## config.mk

```make
export PLATFORM = asap7
export DESIGN_NAME = seg7_scan_flat
export DESIGN_NICKNAME = d
export VERILOG_FILES = /design/src/rtl/seg7_pkg.sv /design/src/rtl/seg7_scan_if.sv /design/src/rtl/seg7_tick.sv /design/src/rtl/seg7_scan.sv /design/src/flat_wrapper.sv
export SDC_FILE = /design/constraint.sdc
export NUM_CORES = 1
export LEC_CHECK = 0
export ABC_AREA = 1
export BUFFER_PORTS_ARGS = -buffer_cell BUFx4_ASAP7_75t_R
export CAP_MARGIN = 20
export CORE_UTILIZATION = 45
export CORNER = BC
export CTS_BUF_LIST = BUFx2_ASAP7_75t_R BUFx4_ASAP7_75t_R BUFx8_ASAP7_75t_R
export DETAILED_ROUTE_END_ITERATION = 8
export PLACE_DENSITY = 0.67
export SYNTH_ARGS = -nofsm -noshare
export SYNTH_HDL_FRONTEND = slang
export SYNTH_SLANG_ARGS = --single-unit
```

## constraint.sdc

```tcl
# times in ps, capacitances in fF
create_clock -name clk -period 191 [get_ports clk]
set_input_delay 38.2 -clock clk [delete_from_list [all_inputs] [get_ports clk]]
set_output_delay 38.2 -clock clk [all_outputs]
set_load 2 [all_outputs]
```

## src/rtl/seg7_pkg.sv

```systemverilog
// Shared constants and helpers for the eight-digit seven-segment scan driver.
package seg7_pkg;

    localparam int unsigned DIGITS = 8;
    localparam int unsigned NIB_W  = 4;
    localparam int unsigned DATA_W = DIGITS * NIB_W;
    localparam int unsigned IDX_W  = $clog2(DIGITS);

    localparam logic [DIGITS-1:0] AN_OFF = 8'hFF;
    localparam logic              DP_OFF = 1'b1;

    // Bit k set when nibbles k..7 are all zero; digit 0 is never suppressed.
    function automatic logic [DIGITS-1:0] lzs_mask(input logic [DATA_W-1:0] data);
        logic [DIGITS-1:0] mask;
        logic              zero_above;
        mask       = '0;
        zero_above = 1'b1;
        for (int k = DIGITS - 1; k >= 1; k--) begin
            zero_above = zero_above && (data[NIB_W*k +: NIB_W] == '0);
            mask[k]    = zero_above;
        end
        return mask;
    endfunction

endpackage

```

## src/rtl/seg7_scan_if.sv

```systemverilog
// Load/display bundle between the status path, the scan driver and the segment decoder.
interface seg7_scan_if;
    import seg7_pkg::*;

    logic [DATA_W-1:0] i_data;
    logic [DIGITS-1:0] i_dp;
    logic              i_load;
    logic              i_lzs;
    logic [NIB_W-1:0]  o_nibble;
    logic [DIGITS-1:0] o_an;
    logic              o_dp;

    modport master (
        output i_data, i_dp, i_load, i_lzs,
        input  o_nibble, o_an, o_dp
    );

    modport slave (
        input  i_data, i_dp, i_load, i_lzs,
        output o_nibble, o_an, o_dp
    );

endinterface

```

## src/rtl/seg7_tick.sv

```systemverilog
// Digit-slot prescaler: counts 0..SCAN_DIV-1 and flags the last cycle of each slot.
module seg7_tick #(
    parameter  int unsigned SCAN_DIV = 100000,
    localparam int unsigned CNT_W    = $clog2(SCAN_DIV)
) (
    input  logic             clk,
    input  logic             rst_n,
    output logic [CNT_W-1:0] cnt,
    output logic             wrap_c
);

    localparam logic [CNT_W-1:0] CNT_MAX = CNT_W'(SCAN_DIV - 1);

    assign wrap_c = (cnt == CNT_MAX);

    always_ff @(posedge clk or negedge rst_n) begin
        if (!rst_n)      cnt <= '0;
        else if (wrap_c) cnt <= '0;
        else             cnt <= cnt + CNT_W'(1);
    end

endmodule

```

## src/rtl/seg7_scan.sv

```systemverilog
// Multiplexed 8-digit common-anode scan driver with frame-synchronous value update
// and optional leading-zero suppression.
module seg7_scan
    import seg7_pkg::*;
#(
    parameter int unsigned SCAN_DIV  = 100000,
    parameter int unsigned BLANK_CYC = 1000
) (
    input  logic        clk,
    input  logic        rst_n,
    seg7_scan_if.slave  bus
);

    localparam int unsigned        CNT_W     = $clog2(SCAN_DIV);
    localparam logic [CNT_W-1:0]   BLANK_END = CNT_W'(BLANK_CYC);
    localparam logic [IDX_W-1:0]   IDX_LAST  = IDX_W'(DIGITS - 1);

    logic [CNT_W-1:0]  cnt;
    logic              wrap_c;
    logic [IDX_W-1:0]  idx;
    logic              pend;
    logic [DATA_W-1:0] pend_data;
    logic [DIGITS-1:0] pend_dp;
    logic [DATA_W-1:0] shadow_data;
    logic [DIGITS-1:0] shadow_dp;

    logic              boundary_c;
    logic [DIGITS-1:0] mask_c;
    logic              dark_c;
    logic [DIGITS-1:0] an_c;
    logic [NIB_W-1:0]  nibble_c;
    logic              dp_c;

    seg7_tick #(.SCAN_DIV(SCAN_DIV)) u_tick (
        .clk    (clk),
        .rst_n  (rst_n),
        .cnt    (cnt),
        .wrap_c (wrap_c)
    );

    assign boundary_c = wrap_c && (idx == IDX_LAST);

    always_ff @(posedge clk or negedge rst_n) begin
        if (!rst_n)      idx <= '0;
        else if (wrap_c) idx <= idx + IDX_W'(1);
    end

    // A load on the boundary cycle still lets the older pending value commit first.
    always_ff @(posedge clk or negedge rst_n) begin
        if (!rst_n) begin
            pend        <= 1'b0;
            pend_data   <= '0;
            pend_dp     <= '0;
            shadow_data <= '0;
            shadow_dp   <= '0;
        end else begin
            if (boundary_c && pend) begin
                shadow_data <= pend_data;
                shadow_dp   <= pend_dp;
                pend        <= 1'b0;
            end
            if (bus.i_load) begin
                pend_data <= bus.i_data;
                pend_dp   <= bus.i_dp;
                pend      <= 1'b1;
            end
        end
    end

    always_comb begin
        mask_c   = lzs_mask(shadow_data);
        dark_c   = (cnt < BLANK_END) || (bus.i_lzs && mask_c[idx]);
        nibble_c = shadow_data[NIB_W*idx +: NIB_W];
        an_c     = AN_OFF;
        dp_c     = DP_OFF;
        if (!dark_c) begin
            an_c = ~(DIGITS'(1) << idx);
            dp_c = ~shadow_dp[idx];
        end
    end

    always_ff @(posedge clk or negedge rst_n) begin
        if (!rst_n) begin
            bus.o_an     <= AN_OFF;
            bus.o_nibble <= '0;
            bus.o_dp     <= DP_OFF;
        end else begin
            bus.o_an     <= an_c;
            bus.o_nibble <= nibble_c;
            bus.o_dp     <= dp_c;
        end
    end

endmodule

```

## src/flat_wrapper.sv

```systemverilog
// flat-port wrapper written by rule: the top's interface ports become plain ports
module seg7_scan_flat import seg7_pkg::*;
#(
    parameter int unsigned SCAN_DIV  = 100000,
    parameter int unsigned BLANK_CYC = 1000
)
  (clk, rst_n, bus_i_data, bus_i_dp, bus_i_load, bus_i_lzs, bus_o_nibble, bus_o_an, bus_o_dp);
  seg7_scan_if bus_i ();
  input  logic clk;
  input  logic rst_n;
  input wire logic [$bits(bus_i.i_data)-1:0] bus_i_data;
  input wire logic [$bits(bus_i.i_dp)-1:0] bus_i_dp;
  input wire logic [$bits(bus_i.i_load)-1:0] bus_i_load;
  input wire logic [$bits(bus_i.i_lzs)-1:0] bus_i_lzs;
  output wire logic [$bits(bus_i.o_nibble)-1:0] bus_o_nibble;
  output wire logic [$bits(bus_i.o_an)-1:0] bus_o_an;
  output wire logic [$bits(bus_i.o_dp)-1:0] bus_o_dp;
  assign bus_i.i_data = bus_i_data;
  assign bus_i.i_dp = bus_i_dp;
  assign bus_i.i_load = bus_i_load;
  assign bus_i.i_lzs = bus_i_lzs;
  assign bus_o_nibble = bus_i.o_nibble;
  assign bus_o_an = bus_i.o_an;
  assign bus_o_dp = bus_i.o_dp;
  seg7_scan #(.SCAN_DIV(SCAN_DIV), .BLANK_CYC(BLANK_CYC)) u_core (.clk(clk), .rst_n(rst_n), .bus(bus_i));
endmodule
```

==> results_dict.tcl, run 1 <==
set metrics [dict create \
    outcome "finished clean" \
    synth_top_area_cell "DFFASRHQNx1" \
    period_needed_ps 186 \
    synth_xor_xnor_area_share_pct 1.44 \
    synthesis.instances 623 \
    worstSkewPairLatency_ps 60 \
    grt_pass1_vias 5977 \
    core.rowCount 55 \
    synthTopCellsByArea "DFFASRHQNx1 (43%), NAND3x2 (11%), OAI21x1 (6.2%), NAND2x2 (6.1%), NOR2x1 (5.7%)" \
    regArea_um2 43.2 \
    synth_top_flop_cell "DFFASRHQNx1" \
    worst_slew_pin_slew_ps 104 \
    finalCritPeriodShare_pct 97.3 \
    async_reset_ff_share_pct 100 \
    clockBufferDepth 2 \
    n_fill_cell 1106 \
    cts_root_buf "BUFx4" \
    synth_compound_area_share_pct 14.6 \
    synth_comb_area_leader "simple AND/OR/NAND/NOR gates" \
    hold_violations 0 \
    end_kind "register" \
    startpoint_type "register" \
    drive_gt1_share_pct 35.5 \
    cp_cell_sequence "INVx4, NAND2x2, NOR2x2, NAND2x2, NOR2x2, NAND2x2, BUFx6f, OAI21x1, NAND2x2" \
    die-area_um2 287 \
    grt_overflow 0 \
    ant_nets 0 \
    fin_nets 929 \
    finClkSkew_ps 5.85 \
    n_antenna_cell 0 \
    h-tree-depth 4 \
    holdCritPathClass "primary input to async pin" \
    vias_per_cell 5.87 \
    synth-seq-area-share_pct 43.1 \
    layout_setup_ws_ps 5.14 \
    ys_types 33 \
    ys_top_cells_by_count "DFFASRHQNx1 (114), INVx1 (109), NOR2x1 (65)" \
    crit_top_cell "NAND2x2" \
    critPathRequiredTime_ps 234 \
    worstPathArrival_ps 229 \
    synth_warnings 1 \
    fp.dieH_um 16.9 \
    holdWs_ps 2.30 \
    drv_slew 0 \
    leakage_uw 0.0683 \
    final_util_pct 56.0 \
    postRouteWirelength_um 1680 \
    synth_top_area_share_pct 43.1 \
    synth-seq-cells 114 \
    multiInputGateArea_um2 47.2 \
    gp_congestion 0.544 \
    numCtsBuffers 17 \
    drtIter0Drc 102 \
    slew_headroom_pct 67.6 \
    place_hpwl_um 1310 \
    ios 57 \
    syn_area_per_cell_um2 0.161 \
    tritoncts "built" \
    cpMaxStageDelayCell "DFFASRHQNx1" \
    synth_simple_gate_area_share_pct 30.6 \
    finalSetupViolCount 0 \
    synthAdderAreaFrac_pct 0 \
    vias 5900 \
    clk_pin_slew_ps 12 \
    area_growth_pct 23.5 \
    fmax_ghz 5.38 \
    cts.sinks 114 \
    die_w_um 16.9 \
    first_pass_iters 3 \
    rsz0062_at_grt "yes" \
    io_buffer_count 56 \
    wl_per_cell_um 1.67 \
    slowest_delay_ps 50 \
    drv_cap 0 \
    critPathMaxFanout 11 \
    syn_area_um2 100 \
    start_util_pct 45.3 \
    ir_worst_vdd_mv 5.01 \
    power_density_mw_per_mm2 13900 \
    grt_pass1_wl_um 2820 \
    yosysMostFrequentCell "DFFASRHQNx1" \
    track_usage_pct 7.71 \
    pre_cts_slack_ps 3.60 \
    grt_max_degree 42 \
    path_class "register to register" \
    core_um2 221 \
    drc 0 \
]
-- routing by layer --
| layer | vias to the layer above | global-route usage, % | wire [um] |
|---|---|---|---|
| M1 | 2319 | - | - |
| M2 | 3307 | 17.0 | 619 |
| M3 | 230 | 16.2 | 895 |
| M4 | 44 | 2.24 | 116 |
| M5 | 0 | 2.38 | 46 |
| M6 | 0 | 0 | 0 |
| M7 | - | 0 | 0 |
-- worst max-delay path: cells and delay by family (launching register included) --
family                 cells  cell delay [ps]
AND/OR/NAND/NOR            6               73
flip-flops                 1               50
buffers and inverters      2               31
AO/OA/AOI/OAI              1               12
-- worst paths after layout --
kind                                       start                    end  slack, ps  cells after the start
min in group clk                     bus_i_dp[3]      u_core.pend_dp[3]          8                      3
hold reg to reg                      u_core.pend            u_core.pend         39                      1
setup / recovery           u_core.u_tick.cnt[15]  u_core.shadow_data[5]          5                      9
max in group asynchronous                  rst_n   u_core.u_tick.cnt[6]        120                      3
setup reg to reg           u_core.u_tick.cnt[15]  u_core.shadow_data[5]          5                      9
hold / removal                             rst_n      u_core.pend_dp[4]          2                      2
-- cell type report --
type / count / share of cell area (%)
well taps: 110 / 2.59
clock buffers: 24 / 3.25
inverters: 115 / 4.19
clock inverters: 5 / 0.259
tie cells: 114 / 4.02
flip-flops and latches: 114 / 34.9
multi-input cells: 361 / 38.1
repair buffers: 162 / 12.7
-- cells in the final DEF, fill, tap and decap left out, drive strengths merged --
cell type  instances
NAND2             75
DFFASRHQN        114
AOI211             1
OAI21             53
OA21               8
AOI221             1
OR2                3
AOI21             11
NAND3             44
XOR2               9
NOR3               4
TIEHI            114
AND2               6
AO21              43
OR4                1
AOI22              1
INV              120
BUF              186
AO22              17
AND3              12
NOR2              72
-- where the power goes --
part / internal, uW / switching [uW] / total, uW / leakage, uW
clock network: 548 / 336 / 884 / 0.00366
logic: 79.6 / 109 / 189 / 0.0522
registers: 629 / 22.9 / 652 / 0.0124
-- cells by family after synthesis --
group / after synthesis
other: 1
buffers and inverters: 148
XOR/XNOR: 9
AO/OA/AOI/OAI: 134
AND/OR/NAND/NOR: 217
flip-flops: 114
-- state kept, by name, summed over array words and instances (netlist names) --
signal / count
u_core.pend: 1
u_core.shadow_data: 32
u_core.bus.o_dp: 1
u_core.idx: 3
u_core.pend_dp: 8
u_core.bus.o_nibble: 4
u_core.shadow_dp: 8
u_core.bus.o_an: 8
u_core.u_tick.cnt: 17
u_core.pend_data: 32
-- timing repair --
| item | 4_1_cts | 5_1_grt |
|---|---|---|
| pin swaps | 1 | 5 |
| gates cloned | 0 | 2 |
| setup buffers | 1 | 2 |
| setup endpoints to repair | 2 | 40 |
| hold endpoints to repair | 59 | 0 |
| hold buffers | 41 | 0 |
| gates resized for setup | 0 | 5 |
-- metrics by stage --
step	TNS (ps)	power, uW	instance area (um^2)	std cells
floorplan	0	771	105	736
global placement	0	832	116	930
detailed placement	0	835	116	930
CTS	0	1740	123	1001
global route	-4.21	1780	124	1005
finish	0	1730	124	1005
Note: power is estimated with default switching activity, not from simulation.
==> run 2: changes to the inputs <==
--- a/config.mk
+++ b/config.mk
@@ -12,7 +12,7 @@
 export CORNER = BC
 export CTS_BUF_LIST = BUFx2_ASAP7_75t_R BUFx4_ASAP7_75t_R BUFx8_ASAP7_75t_R
 export DETAILED_ROUTE_END_ITERATION = 8
-export PLACE_DENSITY = 0.67
+export PLACE_DENSITY = 0.65
 export SYNTH_ARGS = -nofsm -noshare
 export SYNTH_HDL_FRONTEND = slang
 export SYNTH_SLANG_ARGS = --single-unit
==> constraint.sdc (replaced) <==
# times in ps, capacitances in fF
create_clock -name clk -period 191 [get_ports clk]
set_input_delay 47.75 -clock clk [delete_from_list [all_inputs] [get_ports clk]]
set_output_delay 47.75 -clock clk [all_outputs]
set_load 2 [all_outputs]
==> results_dict.tcl, run 2 (same netlist as run 1, synthesis figures left out) <==
set metrics [dict create \
    grt_pass1_vias 5754 \
    finalSetupViolCount 0 \
    gp_congestion 0.555 \
    power_density_mw_per_mm2 14400 \
    dr_wl_m4_um 129 \
    outcome "finished clean" \
    finalSetupTns_ps 0 \
    grt_max_degree 38 \
    cts.sinks 114 \
    critPathMaxFanout 18 \
    clockBufferDepth 2 \
    top_regs "u_core.pend_data (32), u_core.shadow_data (32), u_core.u_tick.cnt (17)" \
    postRouteWirelength_um 1670 \
    drc 0 \
    fmax_ghz 5.25 \
    clk_pin_slew_ps 11 \
    ir_worst_vdd_mv 6.80 \
    worstSkewPairLatency_ps 57 \
    leakage_uw 0.0655 \
    ant_nets 0 \
    route.m3.wl_um 853 \
    wl_per_cell_um 1.74 \
    top_layer "M5" \
    vias 5745 \
    fp.dieH_um 16.9 \
    fin_nets 885 \
    layout_common_cells "DFFASRHQNx1 (114), TIEHIx1 (114), INVx1 (109)" \
    start_util_pct 45.3 \
    period_needed_ps 190 \
    die_w_um 16.9 \
    tritoncts "built" \
    drt-m2-wl_um 647 \
    vias_per_cell 5.97 \
    drtIter0Drc 108 \
    path_class "register to register" \
    worst_slew_pin_slew_ps 87.9 \
    startpoint_type "register" \
    worstPathArrival_ps 232 \
    final_util_pct 54.4 \
    cts_root_buf "BUFx4" \
    holdCritPathClass "primary input to async pin" \
    grt_pass1_wl_um 2800 \
    n_fill_cell 1071 \
    ios 57 \
    slew_headroom_pct 72.5 \
    die-area_um2 287 \
    first_pass_iters 4 \
    io_buffer_count 56 \
    finClkSkew_ps 3.56 \
    total_power_uw 1730 \
    core_um2 221 \
    end_kind "register" \
    n_antenna_cell 0 \
    numCtsBuffers 17 \
    core.rowCount 55 \
    track_usage_pct 7.69 \
    drive_gt1_share_pct 32.1 \
    h-tree-depth 4 \
    finalCritPeriodShare_pct 99.7 \
    drv_cap 0 \
    grt_overflow 0 \
    hold_violations 0 \
    drv_slew 0 \
    place_hpwl_um 1290 \
    critPathRequiredTime_ps 232 \
    rsz0062_at_grt "yes" \
    area_growth_pct 20.1 \
]
==> run 2: cell types whose count changed in the layout (fill, tap and decap cells not counted) <==
cell	before	now
NAND2x2	43	42
INVx1	108	109
BUFx2	42	4
BUFx3	42	43
AOI21x1	11	10
NOR2x1	63	64
BUFx6f	23	20
NOR2x2	9	8
INVx2	9	7
NAND2x1	32	33
==> run 2: power breakdown <==
group          internal, uW  switching, uW  leakage (uW)
combinational          67.0            105        0.0493
clock                   566            343       0.00376
sequential              629           22.6        0.0124
==> run 2: worst max-delay path: stages, from the launching register on <==
cell and delay, ps:
DFFASRHQNx1 50, INVx2 10, NAND2x2 10, NOR2x2 9, NAND2x2 15, NOR2x2 11
NAND2x2 15, BUFx6f 23, OAI21x1 14, NAND2x2 11
==> run 2: layout make-up <==
cell class | instances | area (um^2) | share of cell area, %
clock buffers | 27 | 4.24 | 3.52
clock inverters | 4 | 0.262 | 0.218
inverters | 115 | 5.18 | 4.30
multi-input cells | 360 | 47.0 | 39.0
flip-flops and latches | 114 | 43.2 | 35.9
well taps | 110 | 3.21 | 2.66
tie cells | 114 | 4.99 | 4.14
repair buffers | 119 | 12.4 | 10.3
==> run 2: metal layers <==
metal  up-vias  global-route usage (%)
M7           -                       0
M6           0                       0
M5           0                    2.34
M4          47                    2.24
M3         261                    15.4
M2        3203                    17.8
M1        2234                       -
==> run 2: stage by stage <==
stage                     cell area (um^2)  hold WS [ps]  setup WS [ps]  cells
final                                  120          1.43          0.657    963
after global routing                   120          1.11          -4.85    963
after CTS                              120          1.83         0.0235    958
after detailed placement               115          39.2           4.13    927
after global placement                 115          38.2           5.91    927
after floorplan                        105          22.0          0.886    736
==> run 2: final timing paths <==
kind	endpoint	cells past startpoint	from	slack [ps]
worst max-delay path	u_core.shadow_data[16]	9	u_core.u_tick.cnt[7]	0.7
worst min-delay path	u_core.pend_data[23]	1	rst_n	1
worst max register to register	u_core.shadow_data[16]	9	u_core.u_tick.cnt[7]	0.7
worst min register to register	u_core.u_tick.cnt[0]	0	u_core.u_tick.cnt[0]	37
max in group asynchronous	u_core.shadow_data[2]	2	rst_n	120
min in group clk	u_core.pend_data[9]	2	bus_i_data[9]	7
==> run 2: timing repair <==
item / in CTS / in global routing
hold buffers: 0 / 0
setup buffers: 0 / 5
gates resized for setup: 0 / 1
setup endpoints to repair: 0 / 51
==> run 3: changes to the inputs <==
==> constraint.sdc (replaced) <==
# times in ps, capacitances in fF
create_clock -name clk -period 191 [get_ports clk]
set_input_delay 9.55 -clock clk [delete_from_list [all_inputs] [get_ports clk]]
set_output_delay 9.55 -clock clk [all_outputs]
set_load 2 [all_outputs]
==> results_dict.tcl, run 3 (same netlist as run 1, synthesis figures left out) <==
set metrics [dict create \
    layout_common_cells "BUFx2 (136), DFFASRHQNx1 (114), TIEHIx1 (114)" \
    slowest_delay_ps 56 \
    worstPathArrival_ps 235 \
    io_buffer_count 56 \
    n_antenna_cell 0 \
    holdCritPathClass "primary input to async pin" \
    finClkSkew_ps 3.70 \
    place_hpwl_um 1300 \
    leakage_uw 0.0696 \
    finalSetupTns_ps -3.34 \
    clk_pin_slew_ps 13 \
    first_pass_iters 3 \
    grt_overflow 0 \
    placed_cell_area_um2 115 \
    layout_setup_ws_ps -1.00 \
    drtIter0Drc 100 \
    worst_slew_pin_slew_ps 144 \
    grt_pass1_vias 6315 \
    outcome "finished, violations left" \
    drv_slew 0 \
    h-tree-depth 4 \
    ir_worst_vdd_mv 4.93 \
    stdcell_count 1092 \
    period_needed_ps 192 \
    power_density_mw_per_mm2 13600 \
    end_kind "register" \
    core.rowCount 55 \
    clockBufferDepth 2 \
    grt_pass1_wl_um 2950 \
    drc 0 \
    startpoint_type "register" \
    start_util_pct 45.3 \
    critPathMaxFanout 14 \
    hold_violations 0 \
    cpMaxStageDelayCell "DFFASRHQNx1" \
    fp.dieH_um 16.9 \
    critPathRequiredTime_ps 234 \
    dp_cells 924 \
    cts_resized 0 \
    numCtsBuffers 17 \
    vias_per_cell 5.84 \
    wl_per_cell_um 1.62 \
    final_area_um2 129 \
    top_regs "u_core.pend_data (32), u_core.shadow_data (32), u_core.u_tick.cnt (17)" \
    area_growth_pct 28.7 \
    fmax_ghz 5.21 \
    drv_cap 0 \
    track_usage_pct 8.08 \
    gp_congestion 0.562 \
    ant_nets 0 \
    ios 57 \
    layout_commonest_cell "BUFx2" \
    rsz0062_at_grt "yes" \
    core_um2 221 \
    drive_gt1_share_pct 40.8 \
    crit_buf_inv 1 \
    slew_headroom_pct 55.1 \
    die_w_um 16.9 \
    holdWs_ps 3.80 \
    path_class "register to register" \
    cp_top_family "simple AND/OR/NAND/NOR gates" \
    die-area_um2 287 \
    tritoncts "built" \
    violations "setup timing" \
    fin_nets 1013 \
    cts_root_buf "BUFx4" \
    crit_top_cell "NAND2x2" \
    worstSkewPairLatency_ps 58 \
    postRouteWirelength_um 1770 \
    n_fill_cell 1093 \
    finalCritPeriodShare_pct 101 \
    grt_max_degree 40 \
    finalSetupViolCount 7 \
    cts.sinks 114 \
    cp_cell_sequence "NAND2x2, NOR2x2, NAND2x2, NOR2x2, NAND2x2, BUFx6f, OAI21x1, NAND2x2" \
    vias 6380 \
]
[run 3: report_power, final]
group / switching [uW] / internal, uW / leakage (uW)
Combinational: 123 / 121 / 0.0537
Clock: 369 / 497 / 0.00351
Sequential: 22.1 / 629 / 0.0124
Total: 514 / 1250 / 0.0696
[run 3: worst reg2reg max path: cells and delay by family, from the launching register on]
family / cells / stage delay (ps)
AND/OR/NAND/NOR: 6 / 79
buffers and inverters: 1 / 20
flip-flops: 1 / 56
AO/OA/AOI/OAI: 1 / 22
[run 3: what timing repair did]
item                       CTS  global route
setup buffers                0             1
hold buffers               131             3
hold endpoints to repair    79             3
setup endpoints to repair    0            49
[run 3: per-layer routing]
| layer | share of wire (%) | vias up | track usage [%] | wire length, um |
|---|---|---|---|---|
| M7 | 0 | - | 0 | 0 |
| M6 | 0 | 0 | 0 | 0 |
| M5 | 2.7 | 0 | 2.31 | 47 |
| M4 | 6.7 | 48 | 2.28 | 118 |
| M3 | 52 | 269 | 16.8 | 929 |
| M2 | 38 | 3572 | 18.1 | 675 |
| M1 | - | 2491 | - | - |
[run 3: worst paths after layout]
check / start / endpoint / slack, ps / cells past startpoint
max: u_core.u_tick.cnt[5] / u_core.shadow_data[21] / -1 / 8
min: rst_n / u_core.shadow_data[6] / 4 / 5
max reg2reg: u_core.u_tick.cnt[5] / u_core.shadow_data[21] / -1 / 8
min reg2reg: u_core.pend / u_core.pend / 39 / 1
max in group asynchronous: rst_n / u_core.bus.o_an[2] / 86 / 5
min in group clk: bus_i_data[12] / u_core.pend_data[12] / 4 / 5
[run 3: through the flow]
stage          utilization (%)  worst slack [ps]  power (uW)
6_report                  58.3             -1.00        1760
3_5_place_dp              51.9              6.15         834
2_1_floorplan                -             0.886         771
5_1_grt                   58.3             -5.86        1810
4_1_cts                   58.1              1.31        1770
3_3_place_gp              51.9              9.37         832
[run 3: cell type report]
class / count / area [um^2] / share of cell area [%]
Multi-Input combinational cell: 361 / 47.1 / 36.4
Sequential cell: 114 / 43.2 / 33.5
Timing Repair Buffer: 246 / 21.2 / 16.4
Inverter: 115 / 5.18 / 4.01
Tie cell: 114 / 4.99 / 3.86
Clock buffer: 22 / 3.57 / 2.77
Tap cell: 110 / 3.21 / 2.48
Clock inverter: 10 / 0.700 / 0.542
